==> src/rtl/if_stage_pkg.sv <==
// Shared definitions for the instruction fetch stage: reset PC default,
// instruction bus type, FSM encoding and PC alignment helper.
package if_stage_pkg;

    // Default PC loaded on reset.
    localparam logic [63:0] PC_RESET = 64'h8000_0000;

    // Instruction bus width and type.
    localparam int INST_W = 32;
    typedef logic [INST_W-1:0] inst_t;

    // Fetch FSM encoding.
    typedef enum logic [1:0] {
        IF_ST_REQ  = 2'd0,
        IF_ST_WAIT = 2'd1,
        IF_ST_HOLD = 2'd2
    } if_state_e;

    // Instruction addresses are word aligned; the low two bits are dropped.
    function automatic logic [63:0] align_pc(input logic [63:0] addr);
        return addr & ~64'd3;
    endfunction

endpackage

==> src/rtl/if_perf_cnt.sv <==
// Fetch performance counters: completed handoffs and dropped instructions.
// Only instantiated when IF_PERF_EN is defined. Both counters wrap.
module if_perf_cnt
(
    input  logic        clk,
    input  logic        rst,
    input  logic        fetch_inc,
    input  logic        kill_inc,
    output logic [63:0] fetch_cnt,
    output logic [31:0] kill_cnt
);

    logic [63:0] fetch_cnt_q, fetch_cnt_d;
    logic [31:0] kill_cnt_q, kill_cnt_d;

    // Next-count computation; increments wrap naturally.
    always_comb begin
        fetch_cnt_d = fetch_cnt_q;
        kill_cnt_d  = kill_cnt_q;
        if (fetch_inc) begin
            fetch_cnt_d = fetch_cnt_q + 64'd1;
        end
        if (kill_inc) begin
            kill_cnt_d = kill_cnt_q + 32'd1;
        end
    end

    // Counter registers.
    always_ff @(posedge clk or posedge rst) begin
        if (rst) begin
            fetch_cnt_q <= 64'd0;
            kill_cnt_q  <= 32'd0;
        end else begin
            fetch_cnt_q <= fetch_cnt_d;
            kill_cnt_q  <= kill_cnt_d;
        end
    end

    assign fetch_cnt = fetch_cnt_q;
    assign kill_cnt  = kill_cnt_q;

endmodule

==> src/rtl/if_stage.sv <==
// Instruction fetch stage: holds the PC, issues one imem request at a time,
// captures the response and offers it to decode over valid/ready.
// Optional feature macro: IF_PERF_EN adds perf_fetch_cnt / perf_kill_cnt.
//
// Handshakes: a transfer happens in a cycle where both valid and ready are
// high. imem_req_valid is not sticky: the request address may change while
// unaccepted (on redirect). inst_valid may drop without a transfer when a
// redirect arrives in the same cycle.
module if_stage
    import if_stage_pkg::*;
#(
    parameter logic [63:0] RESET_PC = PC_RESET
) (
    input  logic        clk,
    input  logic        rst,
    input  logic        redirect_valid,
    input  logic [63:0] redirect_pc,
    output logic        imem_req_valid,
    output logic [63:0] imem_req_addr,
    input  logic        imem_req_ready,
    input  logic        imem_resp_valid,
    input  logic [31:0] imem_resp_data,
    output logic        inst_valid,
    output inst_t       inst,
    output logic [63:0] inst_addr,
    input  logic        id_ready,
`ifdef IF_PERF_EN
    output logic [63:0] perf_fetch_cnt,
    output logic [31:0] perf_kill_cnt,
`endif
    output if_state_e   dbg_state
);

    if_state_e   state_q, state_d;
    logic [63:0] pc_q, pc_d;
    logic [63:0] req_addr_q, req_addr_d;
    logic        kill_q, kill_d;
    inst_t       inst_q, inst_d;
    logic [63:0] inst_addr_q, inst_addr_d;
    logic [63:0] redirect_tgt;

    assign redirect_tgt = align_pc(redirect_pc);

    // Next-state and datapath update for the REQ/WAIT/HOLD fetch FSM.
    always_comb begin
        state_d     = state_q;
        pc_d        = pc_q;
        req_addr_d  = req_addr_q;
        kill_d      = kill_q;
        inst_d      = inst_q;
        inst_addr_d = inst_addr_q;
        case (state_q)
            IF_ST_REQ: begin
                // Responses are ignored here: any stray one belongs to a
                // request issued before a reset.
                if (imem_req_ready) begin
                    req_addr_d = pc_q;
                    state_d    = IF_ST_WAIT;
                    if (redirect_valid) begin
                        // The accepted request is already wrong-path.
                        kill_d = 1'b1;
                        pc_d   = redirect_tgt;
                    end
                end else if (redirect_valid) begin
                    pc_d = redirect_tgt;
                end
            end
            IF_ST_WAIT: begin
                if (imem_resp_valid) begin
                    if (kill_q || redirect_valid) begin
                        kill_d  = 1'b0;
                        state_d = IF_ST_REQ;
                        if (redirect_valid) begin
                            pc_d = redirect_tgt;
                        end
                    end else begin
                        inst_d      = imem_resp_data;
                        inst_addr_d = req_addr_q;
                        pc_d        = req_addr_q + 64'd4;
                        state_d     = IF_ST_HOLD;
                    end
                end else if (redirect_valid) begin
                    // Outstanding response must be discarded when it lands.
                    kill_d = 1'b1;
                    pc_d   = redirect_tgt;
                end
            end
            IF_ST_HOLD: begin
                // Redirect has priority over a decode handoff.
                if (redirect_valid) begin
                    pc_d    = redirect_tgt;
                    state_d = IF_ST_REQ;
                end else if (id_ready) begin
                    state_d = IF_ST_REQ;
                end
            end
            default: begin
                state_d = IF_ST_REQ;
            end
        endcase
    end

    // State and datapath registers.
    always_ff @(posedge clk or posedge rst) begin
        if (rst) begin
            state_q     <= IF_ST_REQ;
            pc_q        <= RESET_PC;
            req_addr_q  <= 64'd0;
            kill_q      <= 1'b0;
            inst_q      <= '0;
            inst_addr_q <= 64'd0;
        end else begin
            state_q     <= state_d;
            pc_q        <= pc_d;
            req_addr_q  <= req_addr_d;
            kill_q      <= kill_d;
            inst_q      <= inst_d;
            inst_addr_q <= inst_addr_d;
        end
    end

    // The FSM sits in REQ during reset, so the request is masked by rst.
    assign imem_req_valid = (state_q == IF_ST_REQ) && !rst;
    assign imem_req_addr  = pc_q;
    assign inst_valid     = (state_q == IF_ST_HOLD) && !redirect_valid;
    assign inst           = inst_q;
    assign inst_addr      = inst_addr_q;
    assign dbg_state      = state_q;

`ifdef IF_PERF_EN
    logic fetch_inc;
    logic kill_inc;

    assign fetch_inc = inst_valid && id_ready;
    assign kill_inc  = ((state_q == IF_ST_WAIT) && imem_resp_valid && (kill_q || redirect_valid))
                     || ((state_q == IF_ST_HOLD) && redirect_valid);

    if_perf_cnt u_perf (
        .clk       (clk),
        .rst       (rst),
        .fetch_inc (fetch_inc),
        .kill_inc  (kill_inc),
        .fetch_cnt (perf_fetch_cnt),
        .kill_cnt  (perf_kill_cnt)
    );
`endif

endmodule

==> config.mk <==
export PLATFORM = asap7
export DESIGN_NAME = if_stage
export DESIGN_NICKNAME = d
export VERILOG_FILES = /design/src/rtl/if_stage_pkg.sv /design/src/rtl/if_perf_cnt.sv /design/src/rtl/if_stage.sv
export SDC_FILE = /design/constraint.sdc
export NUM_CORES = 1
export LEC_CHECK = 0
export ABC_AREA = 0
export BUFFER_PORTS_ARGS = -buffer_cell BUFx2_ASAP7_75t_R
export CORE_AREA = 2.5 2.5 19.3 19.5
export CORNER = TC
export CTS_BUF_LIST = BUFx4_ASAP7_75t_R BUFx8_ASAP7_75t_R BUFx16f_ASAP7_75t_R
export CTS_CLUSTER_SIZE = 16
export DETAILED_ROUTE_END_ITERATION = 8
export DIE_AREA = 0 0 21.8 22
export PLACE_DENSITY_LB_ADDON = 0.08
export SLEW_MARGIN = 5
export SYNTH_ARGS = -nofsm -noshare
export SYNTH_HDL_FRONTEND = slang
export SYNTH_SLANG_ARGS = --single-unit
==> constraint.sdc <==
# times in ps, capacitances in fF
create_clock -name clk -period 1620 [get_ports clk]
set_clock_uncertainty 20 [all_clocks]
set_input_delay 0 -clock clk [delete_from_list [all_inputs] [get_ports clk]]
set_output_delay 0 -clock clk [all_outputs]
set_load 10 [all_outputs]
# --- Word-level counts from Yosys, hierarchy flattened ---
# Cells that the tools add are included.
# W data, S select, Z words.
op_classes:
  n_lt_le_gt_ge: 0
  addsub: 1
  n_bitwise: 1
  n_shift: 0
  n_reduce_logical: 13
  div_mod_pow: 0
  mul: 0
  n_mux: 15
  eq_ne: 6
ops:
  columns: ["cell", "count"]
  rows:
  - ["$mux W64", 3]
  - ["$pmux W64 S2", 1]
  - ["$add A64 B3 Y64 const B", 1]
  - ["$mux W2", 5]
  - ["$reduce_and A3 Y1", 3]
  - ["$ne A3 B3 Y1 const B", 2]
  - ["$pmux W2 S3", 1]
  - ["$mux W1", 4]
  - ["$ne A2 B2 Y1 const B", 2]
  - ["$reduce_bool A2 Y1", 2]
  - ["$eq A2 B1 Y1 const B", 1]
  - ["$eq A2 B2 Y1 const B", 1]
  - ["$logic_and A1 B1 Y1", 2]
  - ["$logic_not A1 Y1", 2]
  - ["$logic_not A2 Y1", 1]
  - ["$pmux W1 S2", 1]
  - ["$reduce_and A2 Y1", 1]
  - ["$reduce_or A2 Y1", 1]
  - ["$logic_or A1 B1 Y1", 1]
  - ["$not A1 Y1", 1]
totals:
  latch_bits: 0
  output_inout_bits: 164
  register_bits: 227
  rom_bits: 0
  n_memories: 0
  mem_bits_rw: 0
  input_bits: 102

# --- Depth between registers and ports, before layout ---
# Gate-level depths: netlist (run 1).
depth:
  word_depth: 4
  ltp_mapped: 8

# --- Worst setup path before layout (run 1) ---
# Ideal clock, no wire load.
synth_timing:
  path_type: "input port to output port"
  startpoint: "in rst"
  endpoint: "out imem_req_valid"
  t_arrival_ps: 827.2
  setup_slack_ps: 772.8
  stages: 2
  cell_sequence: "INVx1 > AND3x1"
synth_between:
  elab_chain_cells: 2
synth_lines:
  columns: ["element", "line_no", "source"]
  rows:
  - ["start: declaration", "if_stage.sv:15", "input logic rst,"]
  - ["$logic_not A1 Y1", "if_stage.sv:123", "assign imem_req_valid = (state_q == IF_ST_REQ) && !rst;"]
  - ["$logic_and A1 B1 Y1", "if_stage.sv:123", null]
  - ["end: declaration", "if_stage.sv:18", "output logic imem_req_valid,"]
# Every way passes these cells.

# --- Worst setup path after layout (run 1) ---
layout_timing:
  startpoint: "reg state_q[1], in the netlist dbg_state[1]"
  endpoint: "reg pc_q[62], in the netlist imem_req_addr[62]"
layout_between:
  elab_chain_cells: 3
layout_lines:
  columns: ["element", "line_no", "source"]
  rows:
  - ["start: declaration", "if_stage.sv:34", "if_state_e state_q, state_d;"]
  - ["start signal: assignment", "if_stage.sv:113", "state_q <= state_d;"]
  - ["$eq A2 B2 Y1 / $logic_not A2 Y1 (equally long branches)", "if_stage.sv:52", "case (state_q)"]
  - ["$reduce_or A2 Y1 (no source line)", null, null]
  - ["$pmux W64 S2 / $reduce_bool A2 Y1 (equally long branches)", null, null]
  - ["end signal: assignment", "if_stage.sv:114", "pc_q <= pc_d;"]
  - ["end: declaration", "if_stage.sv:35", "logic [63:0] pc_q, pc_d;"]
# Several ways; a longest one is shown, not always the timed one.
# A chain may end at the register's enable or synchronous reset.

==> results of run 1 <==
==> logic make-up after synthesis <==
| kind of cell | Yosys count | share of synthesized area |
|---|---|---|
| buf+inv | 267 | 0.0854 |
| other cells | 1 | 0.000260 |
| simple gates | 301 | 0.161 |
| compound gates | 319 | 0.212 |
| xor+xnor | 32 | 0.0305 |
| flops | 227 | 0.511 |
==> flip-flops by register name (all words and copies together) (netlist names) <==
register / count
inst_addr: 64
imem_req_addr: 64
inst: 32
kill_q: 1
dbg_state: 2
req_addr_q: 64
==> layout make-up <==
cell class	count	area (sq um)	share of cell area
Inverter	179	7.87	0.0325
Clock inverter	2	0.117	0.000482
Tie cell	227	9.93	0.0410
Multi-Input combinational cell	652	68.0	0.281
Sequential cell	227	86.1	0.356
Clock buffer	40	6.27	0.0259
Tap cell	124	3.62	0.0149
Timing Repair Buffer	820	60.1	0.248
==> layer usage <==
| metal | wire, um | GRT usage | vias up |
|---|---|---|---|
| M4 | 954 | 0.0473 | 205 |
| M2 | 1570 | 0.240 | 8418 |
| M1 | - | - | 5529 |
| M6 | 0 | 0 | 0 |
| M5 | 239 | 0.0318 | 0 |
| M7 | 0 | 0 | - |
| M3 | 2800 | 0.225 | 1769 |
==> metrics by stage <==
stage	setup slack [ps]	cells	area, sq um
after floorplan	735	1373	178
after global placement	1121	1681	196
after detailed placement	1119	1681	196
after CTS	1096	2071	227
after global routing	1051	2271	242
final	1053	2271	242
==> worst paths after layout <==
kind / startpoint / endpoint / cells past startpoint
setup / recovery: dbg_state[1]$_DFFE_PP0P_ / imem_req_addr[62]$_DFFE_PP0P_ / 9
hold / removal: redirect_pc[5] / imem_req_addr[5]$_DFFE_PP0P_ / 8
setup reg to reg: dbg_state[1]$_DFFE_PP0P_ / imem_req_addr[62]$_DFFE_PP0P_ / 9
hold reg to reg: imem_req_addr[1]$_DFFE_PP0P_ / imem_req_addr[1]$_DFFE_PP0P_ / 1
max in group asynchronous: rst / imem_req_addr[31]$_DFFE_PP1P_ / 8
min in group asynchronous: rst / inst_addr[22]$_DFFE_PP0P_ / 8
==> cells in the final DEF (no fill, tap or decap) <==
cell         netlist  final
OA222x2           13     13
NOR3x1             1      1
INVx4              0      1
OR5x1             10     10
XOR2x2            25     25
BUFx6f             1      1
OAI22x1            2      2
OA22x2             2      2
BUFx2             83    811
TIEHIx1            1    227
OR2x2             47     47
AOI22x1            4      4
NOR2x1             7      7
BUFx4              0     10
XNOR2x2            7      7
AO32x1            18     18
AOI21x1            4      4
OA31x2             2      2
OAI21x1           20     20
AND5x1             2      2
AND2x2             7      7
AND3x1            19     19
AO31x2             3      3
OA211x2            4      4
AO221x1           22     22
BUFx8              0     30
NAND2x1          148    148
OR4x1             23     23
INVx2              0      2
AO222x2            1      1
INVx1            179    178
BUFx3              4      7
OA21x2           192    192
DFFASRHQNx1      227    227
AND4x1             1      1
OR3x1             36     36
BUFx10             0      1
AO21x1            32     32
==> power by group <==
group / internal [uW] / switching (uW)
combinational: 214 / 331
clock: 73.2 / 58.9
sequential: 269 / 69.4
==> worst max-delay path, cell delays in order, from the launching register on <==
cell and delay (ps):
DFFASRHQNx1 96, OR2x2 67, OAI21x1 78, BUFx3 84, AO32x1 65, BUFx2 21, INVx1 8, BUFx2 17
AND3x1 25, BUFx2 19
==> flow_summary.ini, run 1 <==
[run_status]
run_status = finished, violations left
failed_checks = max-slew violations

[clock_network]
cts.sinks = 227
cts_root_buf = BUFx4
hold_buffers = 348
clk_pin_slew_ps = 17
cts_tree = built
cts_resized = 0
clockBufferDepth = 3
htree_levels = 1
cts_setup_buffers = 0
clk_latency_ps = 101
numCtsBuffers = 27

[floorplan]
dieArea_sq_um = 480
start_util = 0.601
core_area_sq_um = 280
rows = 62
die_y_um = 22
boundaryPins = 266
die_x_um = 21.8

[timing]
maxSlewViolCount = 56
period_share = 0.350
tns_ps = 0
min_period_ps = 567
clock.fmax_mhz = 1760
relSlewSlack = -0.163
setup_violations = 0
tightest_slew_ps = 372
holdWs_ps = 4.15
rsz0062_at_grt = false
hold_viol_final = 0

[yosys]
syn_area_per_cell_sq_um = 0.147
netlist_area_sq_um = 168
synth_top_area_share = 0.511
yosysMostFrequentCell = DFFASRHQNx1
synth_top_area_cell = DFFASRHQNx1
synthTopCellsByArea = DFFASRHQNx1, OA21x2, NAND2x1
synthCells = 1147
yosysUniqueCellTypes = 33
ys_ff_latch = 227
synth_flop_cell = DFFASRHQNx1
yosysSeqAreaShare = 0.511
synthTopCellsByCount = DFFASRHQNx1, OA21x2, INVx1
synthArstFlopShare = 1.00
yosysWarnings = 1

[worst_hold_path]
holdCritPathClass = in2reg

[routing]
drt_iter0_markers = 444
vias = 15900
viasPerCell = 7.01
dr.pass1.iters = 4
postRouteAntennaNets = 0
drt_wl_total_um = 5560
drcViolationCount = 0
wl_per_cell_um = 2.45

[grt]
grt_pass1_vias = 12900
grt_max_degree = 203
grt_pass1_wl_um = 6990
overflow = 0
grt_usage = 0.111

[power]
max-vdd-ir-drop_v = 0.00209
p_leak_uw = 0.168
total_power_uw = 1020
power.density_nw_per_um2 = 4200

[layout]
diodes = 0
nFillCells = 958
drive_above_1_share = 0.543
finish.utilization = 0.863
finish.net_count = 2236
syn_to_final_growth_pct = 43.6

[worst_setup_path]
worst-setup-path-type = reg2reg
cp.arrival_ps = 630
cp.required_ps = 1683
regToRegSetupSlack_ps = 1053
critPathLaunchType = flop
worstPathMaxFanout = 55
crit_path_end_kind = flop

[placed_design]
gp_congestion = 0.564
port_buffers = 263
dp_hpwl_um = 3050

[job]
drv_cap = 0
(Power assumes the default switching activity.)
==> inputs of run 2 (changes only) <==
- CORE_AREA: 2.5 2.5 19.3 19.5 -> 2.5 2.5 20.8 21
- DIE_AREA: 0 0 21.8 22 -> 0 0 23.3 23.5
- clock period: 1620 -> 508 ps (I/O delays scaled with it)
==> run 2 against run 1 <==
The run now ends clean. Sequential cell count did not move. Fmax rose by 14%. Register-to-register slack got worse by 1000 ps. Critical path type unchanged. Largest cell class unchanged. Highest routed layer unchanged.
==> flow_summary.ini, run 2 (synthesis gave the netlist of run 1 again) <==
[run_status]
run_status = finished clean

[grt]
overflow = 0
grt_pass1_wl_um = 7140
grt_pass1_vias = 12900
grt_usage = 0.101
grt_max_degree = 113

[clock_network]
clockBufferDepth = 3
cts.sinks = 227
numCtsBuffers = 28
cts_setup_buffers = 0
htree_levels = 1
clk_pin_slew_ps = 16
clk_latency_ps = 101
cts_tree = built
cts_root_buf = BUFx4

[worst_setup_path]
critPathLaunchType = flop
cp.required_ps = 566
reg2reg_depth = 9
r2r_start = dbg_state[0]$_DFFE_PP0P_
crit_path_end_kind = flop
regToRegSetupSlack_ps = 12
cp.arrival_ps = 553
worstPathMaxFanout = 90
reg2reg_to = imem_req_addr[8]$_DFFE_PP0P_
worst-setup-path-type = reg2reg

[timing]
hold_viol_final = 0
relSlewSlack = 0.201
rsz0062_at_grt = false
period_share = 0.976
clock.fmax_mhz = 2020
tightest_slew_ps = 256
tns_ps = 0
min_period_ps = 496
holdWs_ps = 4.46
setup_violations = 0
maxSlewViolCount = 0

[routing]
drcViolationCount = 0
wl_m2_um = 1710
wl_per_cell_um = 2.22
vias = 15400
dr_wl_m3_um = 2470
routed-wl-m4_um = 757
dr.pass1.iters = 4
viasPerCell = 6.60
postRouteAntennaNets = 0
drt_wl_total_um = 5190
drt_iter0_markers = 306
maxUsedRoutingLayer = M5

[worst_hold_path]
min_path_cells = 8
holdCritPathClass = in2reg
hold_end = imem_req_addr[35]$_DFFE_PP0P_
min_from = redirect_pc[35]

[floorplan]
die_x_um = 23.3
rows = 67
core_area_sq_um = 330
die_y_um = 23.5
dieArea_sq_um = 548
start_util = 0.510
boundaryPins = 266

[layout]
final_common_cell = BUFx2
syn_to_final_growth_pct = 46.9
nFillCells = 1504
diodes = 0
drive_above_1_share = 0.554
final_cell_mix = BUFx2, DFFASRHQNx1, TIEHIx1, OA21x2, INVx1
finish.net_count = 2281

[power]
max-vdd-ir-drop_v = 0.00338
power.density_nw_per_um2 = 13300
p_leak_uw = 0.175

[placed_design]
dp_hpwl_um = 3210
gp_congestion = 0.563
port_buffers = 263

[job]
drv_cap = 0
-- run 2: where the power goes --
part	leakage (uW)	internal (uW)	switching, uW
logic	0.123	696	1050
registers	0.0420	859	208
clock network	0.0102	275	195
total	0.175	1830	1450
-- run 2: worst max path at each step --
stage / start / to / slack, ps
after floorplan: rst / imem_req_valid / 37
after global placement: req_addr_q[4]$_DFFE_PP0P_ / imem_req_addr[36]$_DFFE_PP0P_ / 60
after detailed placement: req_addr_q[4]$_DFFE_PP0P_ / imem_req_addr[42]$_DFFE_PP0P_ / 57
after CTS: req_addr_q[4]$_DFFE_PP0P_ / imem_req_addr[42]$_DFFE_PP0P_ / 36
after global routing: req_addr_q[5]$_DFFE_PP0P_ / imem_req_addr[42]$_DFFE_PP0P_ / 5
final: dbg_state[0]$_DFFE_PP0P_ / imem_req_addr[8]$_DFFE_PP0P_ / 12
-- run 2: final cells by class --
| class | instances | area [sq um] | area share |
|---|---|---|---|
| tap | 134 | 3.91 | 0.0158 |
| clock buffer | 46 | 7.32 | 0.0296 |
| clock inverter | 6 | 0.394 | 0.00159 |
| inverter | 179 | 7.90 | 0.0319 |
| timing repair buffer | 864 | 64.0 | 0.259 |
| sequential | 227 | 86.1 | 0.348 |
| tie | 227 | 9.93 | 0.0401 |
| multi-input combinational | 652 | 68.0 | 0.275 |
-- run 2: timing repair --
item,in CTS,in global routing
hold buffers,355,227
resized for setup,0,0
hold endpoints to repair,361,94
-- run 2: worst max-delay path, cell delays in order (launching register included) --
cell	delay (ps)
DFFASRHQNx1	85
INVx1	39
AND5x1	63
BUFx6f	43
AO32x1	54
BUFx2	19
OR2x2	17
BUFx2	18
OA21x2	21
BUFx2	17
-- run 2: metrics by stage --
step	utilization	setup slack, ps	area (sq um)	total power, uW	std cells
final	0.749	12.3	247	3280	2335
after detailed placement	0.596	56.6	197	2630	1700
after floorplan	-	37.4	178	2340	1373
after CTS	0.698	35.9	230	3220	2107
after global placement	0.596	59.5	197	2610	1700
after global routing	0.749	5.41	247	3370	2335
-- run 2: routing by layer --
| metal | up-vias | track usage |
|---|---|---|
| M7 | - | 0 |
| M6 | 0 | 0 |
| M5 | 0 | 0.0267 |
| M4 | 207 | 0.0429 |
| M3 | 1278 | 0.200 |
| M2 | 8298 | 0.222 |
| M1 | 5628 | - |
==> inputs of run 3 (changes only) <==
- MAX_ROUTING_LAYER: not set -> M5
==> run 3 against run 2 <==
Cell count hardly changed. Critical path depth stayed put. Clock power is 4.5% lower. Power is 0.57% lower. Count of clock-buffer cells in the layout stayed put. Wire length is 0.71% lower. Design area is 0.15% lower. Largest power group unchanged. First-iteration DRC count is 3.3% lower. Via count is 0.30% lower.
==> flow_summary.ini, run 3 (synthesis gave the netlist of run 1 again) <==
[timing]
setup_violations = 0
tns_ps = 0
min_period_ps = 490
maxSlewViolCount = 0
rsz0062_at_grt = false
relSlewSlack = 0.190
period_share = 0.964
tightest_slew_ps = 259
holdWs_ps = 5.49
hold_viol_final = 0
clock.fmax_mhz = 2040

[power]
p_sw_frac = 0.443
max-vdd-ir-drop_v = 0.00335
comb_power_share = 0.535
p_seq_frac = 0.327
p_leak_uw = 0.175
power.density_nw_per_um2 = 13200
clkPwrFrac = 0.138
p_int_uw = 1820
power.switching_uw = 1440

[placed_design]
dp_hpwl_um = 3160
gp_congestion = 0.614
port_buffers = 263

[clock_network]
cts_resized = 0
clockBufferDepth = 3
clk_pin_slew_ps = 16
numCtsBuffers = 28
cts.sinks = 227
htree_levels = 1
clk_latency_ps = 101
cts_setup_buffers = 0
cts_tree = built
cts_root_buf = BUFx4

[run_status]
run_status = finished clean

[routing]
viasPerCell = 6.58
drt_wl_total_um = 5150
wl_m2_um = 1730
maxUsedRoutingLayer = M5
dr.pass1.iters = 6
drcViolationCount = 0
drt_iter0_markers = 296
routed-wl-m4_um = 723
wl_per_cell_um = 2.21
dr_wl_m3_um = 2500
vias = 15400
postRouteAntennaNets = 0

[worst_setup_path]
cp.arrival_ps = 549
critPathLaunchType = flop
cp.required_ps = 567
r2r_start = dbg_state[0]$_DFFE_PP0P_
worstPathMaxFanout = 90
crit_path_end_kind = flop
reg2reg_depth = 9
regToRegSetupSlack_ps = 18
reg2reg_to = imem_req_addr[8]$_DFFE_PP0P_
worst-setup-path-type = reg2reg

[worst_hold_path]
min_from = redirect_pc[34]
holdCritPathClass = in2reg
hold_end = imem_req_addr[34]$_DFFE_PP0P_
min_path_cells = 8

[layout]
diodes = 0
multi_input_area_sq_um = 68.0
final_cell_mix = BUFx2, DFFASRHQNx1, TIEHIx1, OA21x2, INVx1
final_common_cell = BUFx2
finish.net_count = 2282
seq_area_sq_um = 86.1
drive_above_1_share = 0.554
syn_to_final_growth_pct = 46.7
nFillCells = 1483

[floorplan]
start_util = 0.510
rows = 67
die_y_um = 23.5
dieArea_sq_um = 548
boundaryPins = 266
core_area_sq_um = 330
die_x_um = 23.3

[grt]
grt_pass1_vias = 12800
grt_usage = 0.131
grt_max_degree = 113
overflow = 0
grt_pass1_wl_um = 7160

[job]
drv_cap = 0
==> run 3: cell count changes in the layout (fill, tap and decap cells not counted) <==
cell	change
BUFx4	+4
INVx5	-1
INVx2	-1
BUFx8	-4
BUFx2	+1
==> run 3: power by group through the flow <==
stage,registers [uW],clock network [uW],logic [uW]
2_1_floorplan,1000,0,1340
3_3_place_gp,1070,0,1550
3_5_place_dp,1070,0,1550
4_1_cts,1060,451,1690
5_1_grt,1080,470,1810
6_report,1070,449,1750
==> run 3: layer usage <==
metal / GRT usage / vias to the layer above
M1: - / 5628
M3: 0.199 / 1237
M7: - / -
M5: 0.0217 / 0
M6: - / 0
M4: 0.0424 / 182
M2: 0.229 / 8317
==> run 3: worst max-delay path, cell delays in order, from the launching register on <==
cell and delay, ps:
DFFASRHQNx1 85, INVx1 38, AND5x1 62, BUFx6f 40
AO32x1 55, BUFx2 20, OR2x2 17, BUFx2 17
OA21x2 20, BUFx2 17
==> run 3: area by class of cell <==
| type | instances | share of cell area |
|---|---|---|
| Clock inverter | 4 | 0.000944 |
| Tap cell | 134 | 0.0158 |
| Sequential cell | 227 | 0.348 |
| Tie cell | 227 | 0.0402 |
| Multi-Input combinational cell | 652 | 0.275 |
| Clock buffer | 46 | 0.0284 |
| Inverter | 179 | 0.0320 |
| Timing Repair Buffer | 865 | 0.259 |
==> run 3: what timing repair did <==
action                     4_1_cts  5_1_grt
hold buffers                   355      228
setup endpoints to repair        0        0
hold endpoints to repair       354       95
==> run 3: worst max-delay path by stage <==
stage | startpoint | end | cells after the start
after floorplan | rst | imem_req_valid | 2
after global placement | req_addr_q[4]$_DFFE_PP0P_ | imem_req_addr[36]$_DFFE_PP0P_ | 6
after detailed placement | req_addr_q[4]$_DFFE_PP0P_ | imem_req_addr[42]$_DFFE_PP0P_ | 6
after CTS | req_addr_q[4]$_DFFE_PP0P_ | imem_req_addr[42]$_DFFE_PP0P_ | 7
after global routing | req_addr_q[4]$_DFFE_PP0P_ | imem_req_addr[42]$_DFFE_PP0P_ | 8
final | dbg_state[0]$_DFFE_PP0P_ | imem_req_addr[8]$_DFFE_PP0P_ | 9
==> run 3: stage by stage <==
stage | instance area, sq um | utilization | worst slack (ps) | cells | total power, uW
detailed placement | 197 | 0.596 | 54.8 | 1700 | 2620
CTS | 230 | 0.697 | 34.0 | 2105 | 3200
finish | 247 | 0.748 | 18.4 | 2334 | 3260
global placement | 197 | 0.596 | 58.9 | 1700 | 2610
floorplan | 178 | - | 37.4 | 1373 | 2340
global route | 247 | 0.748 | 6.58 | 2334 | 3350
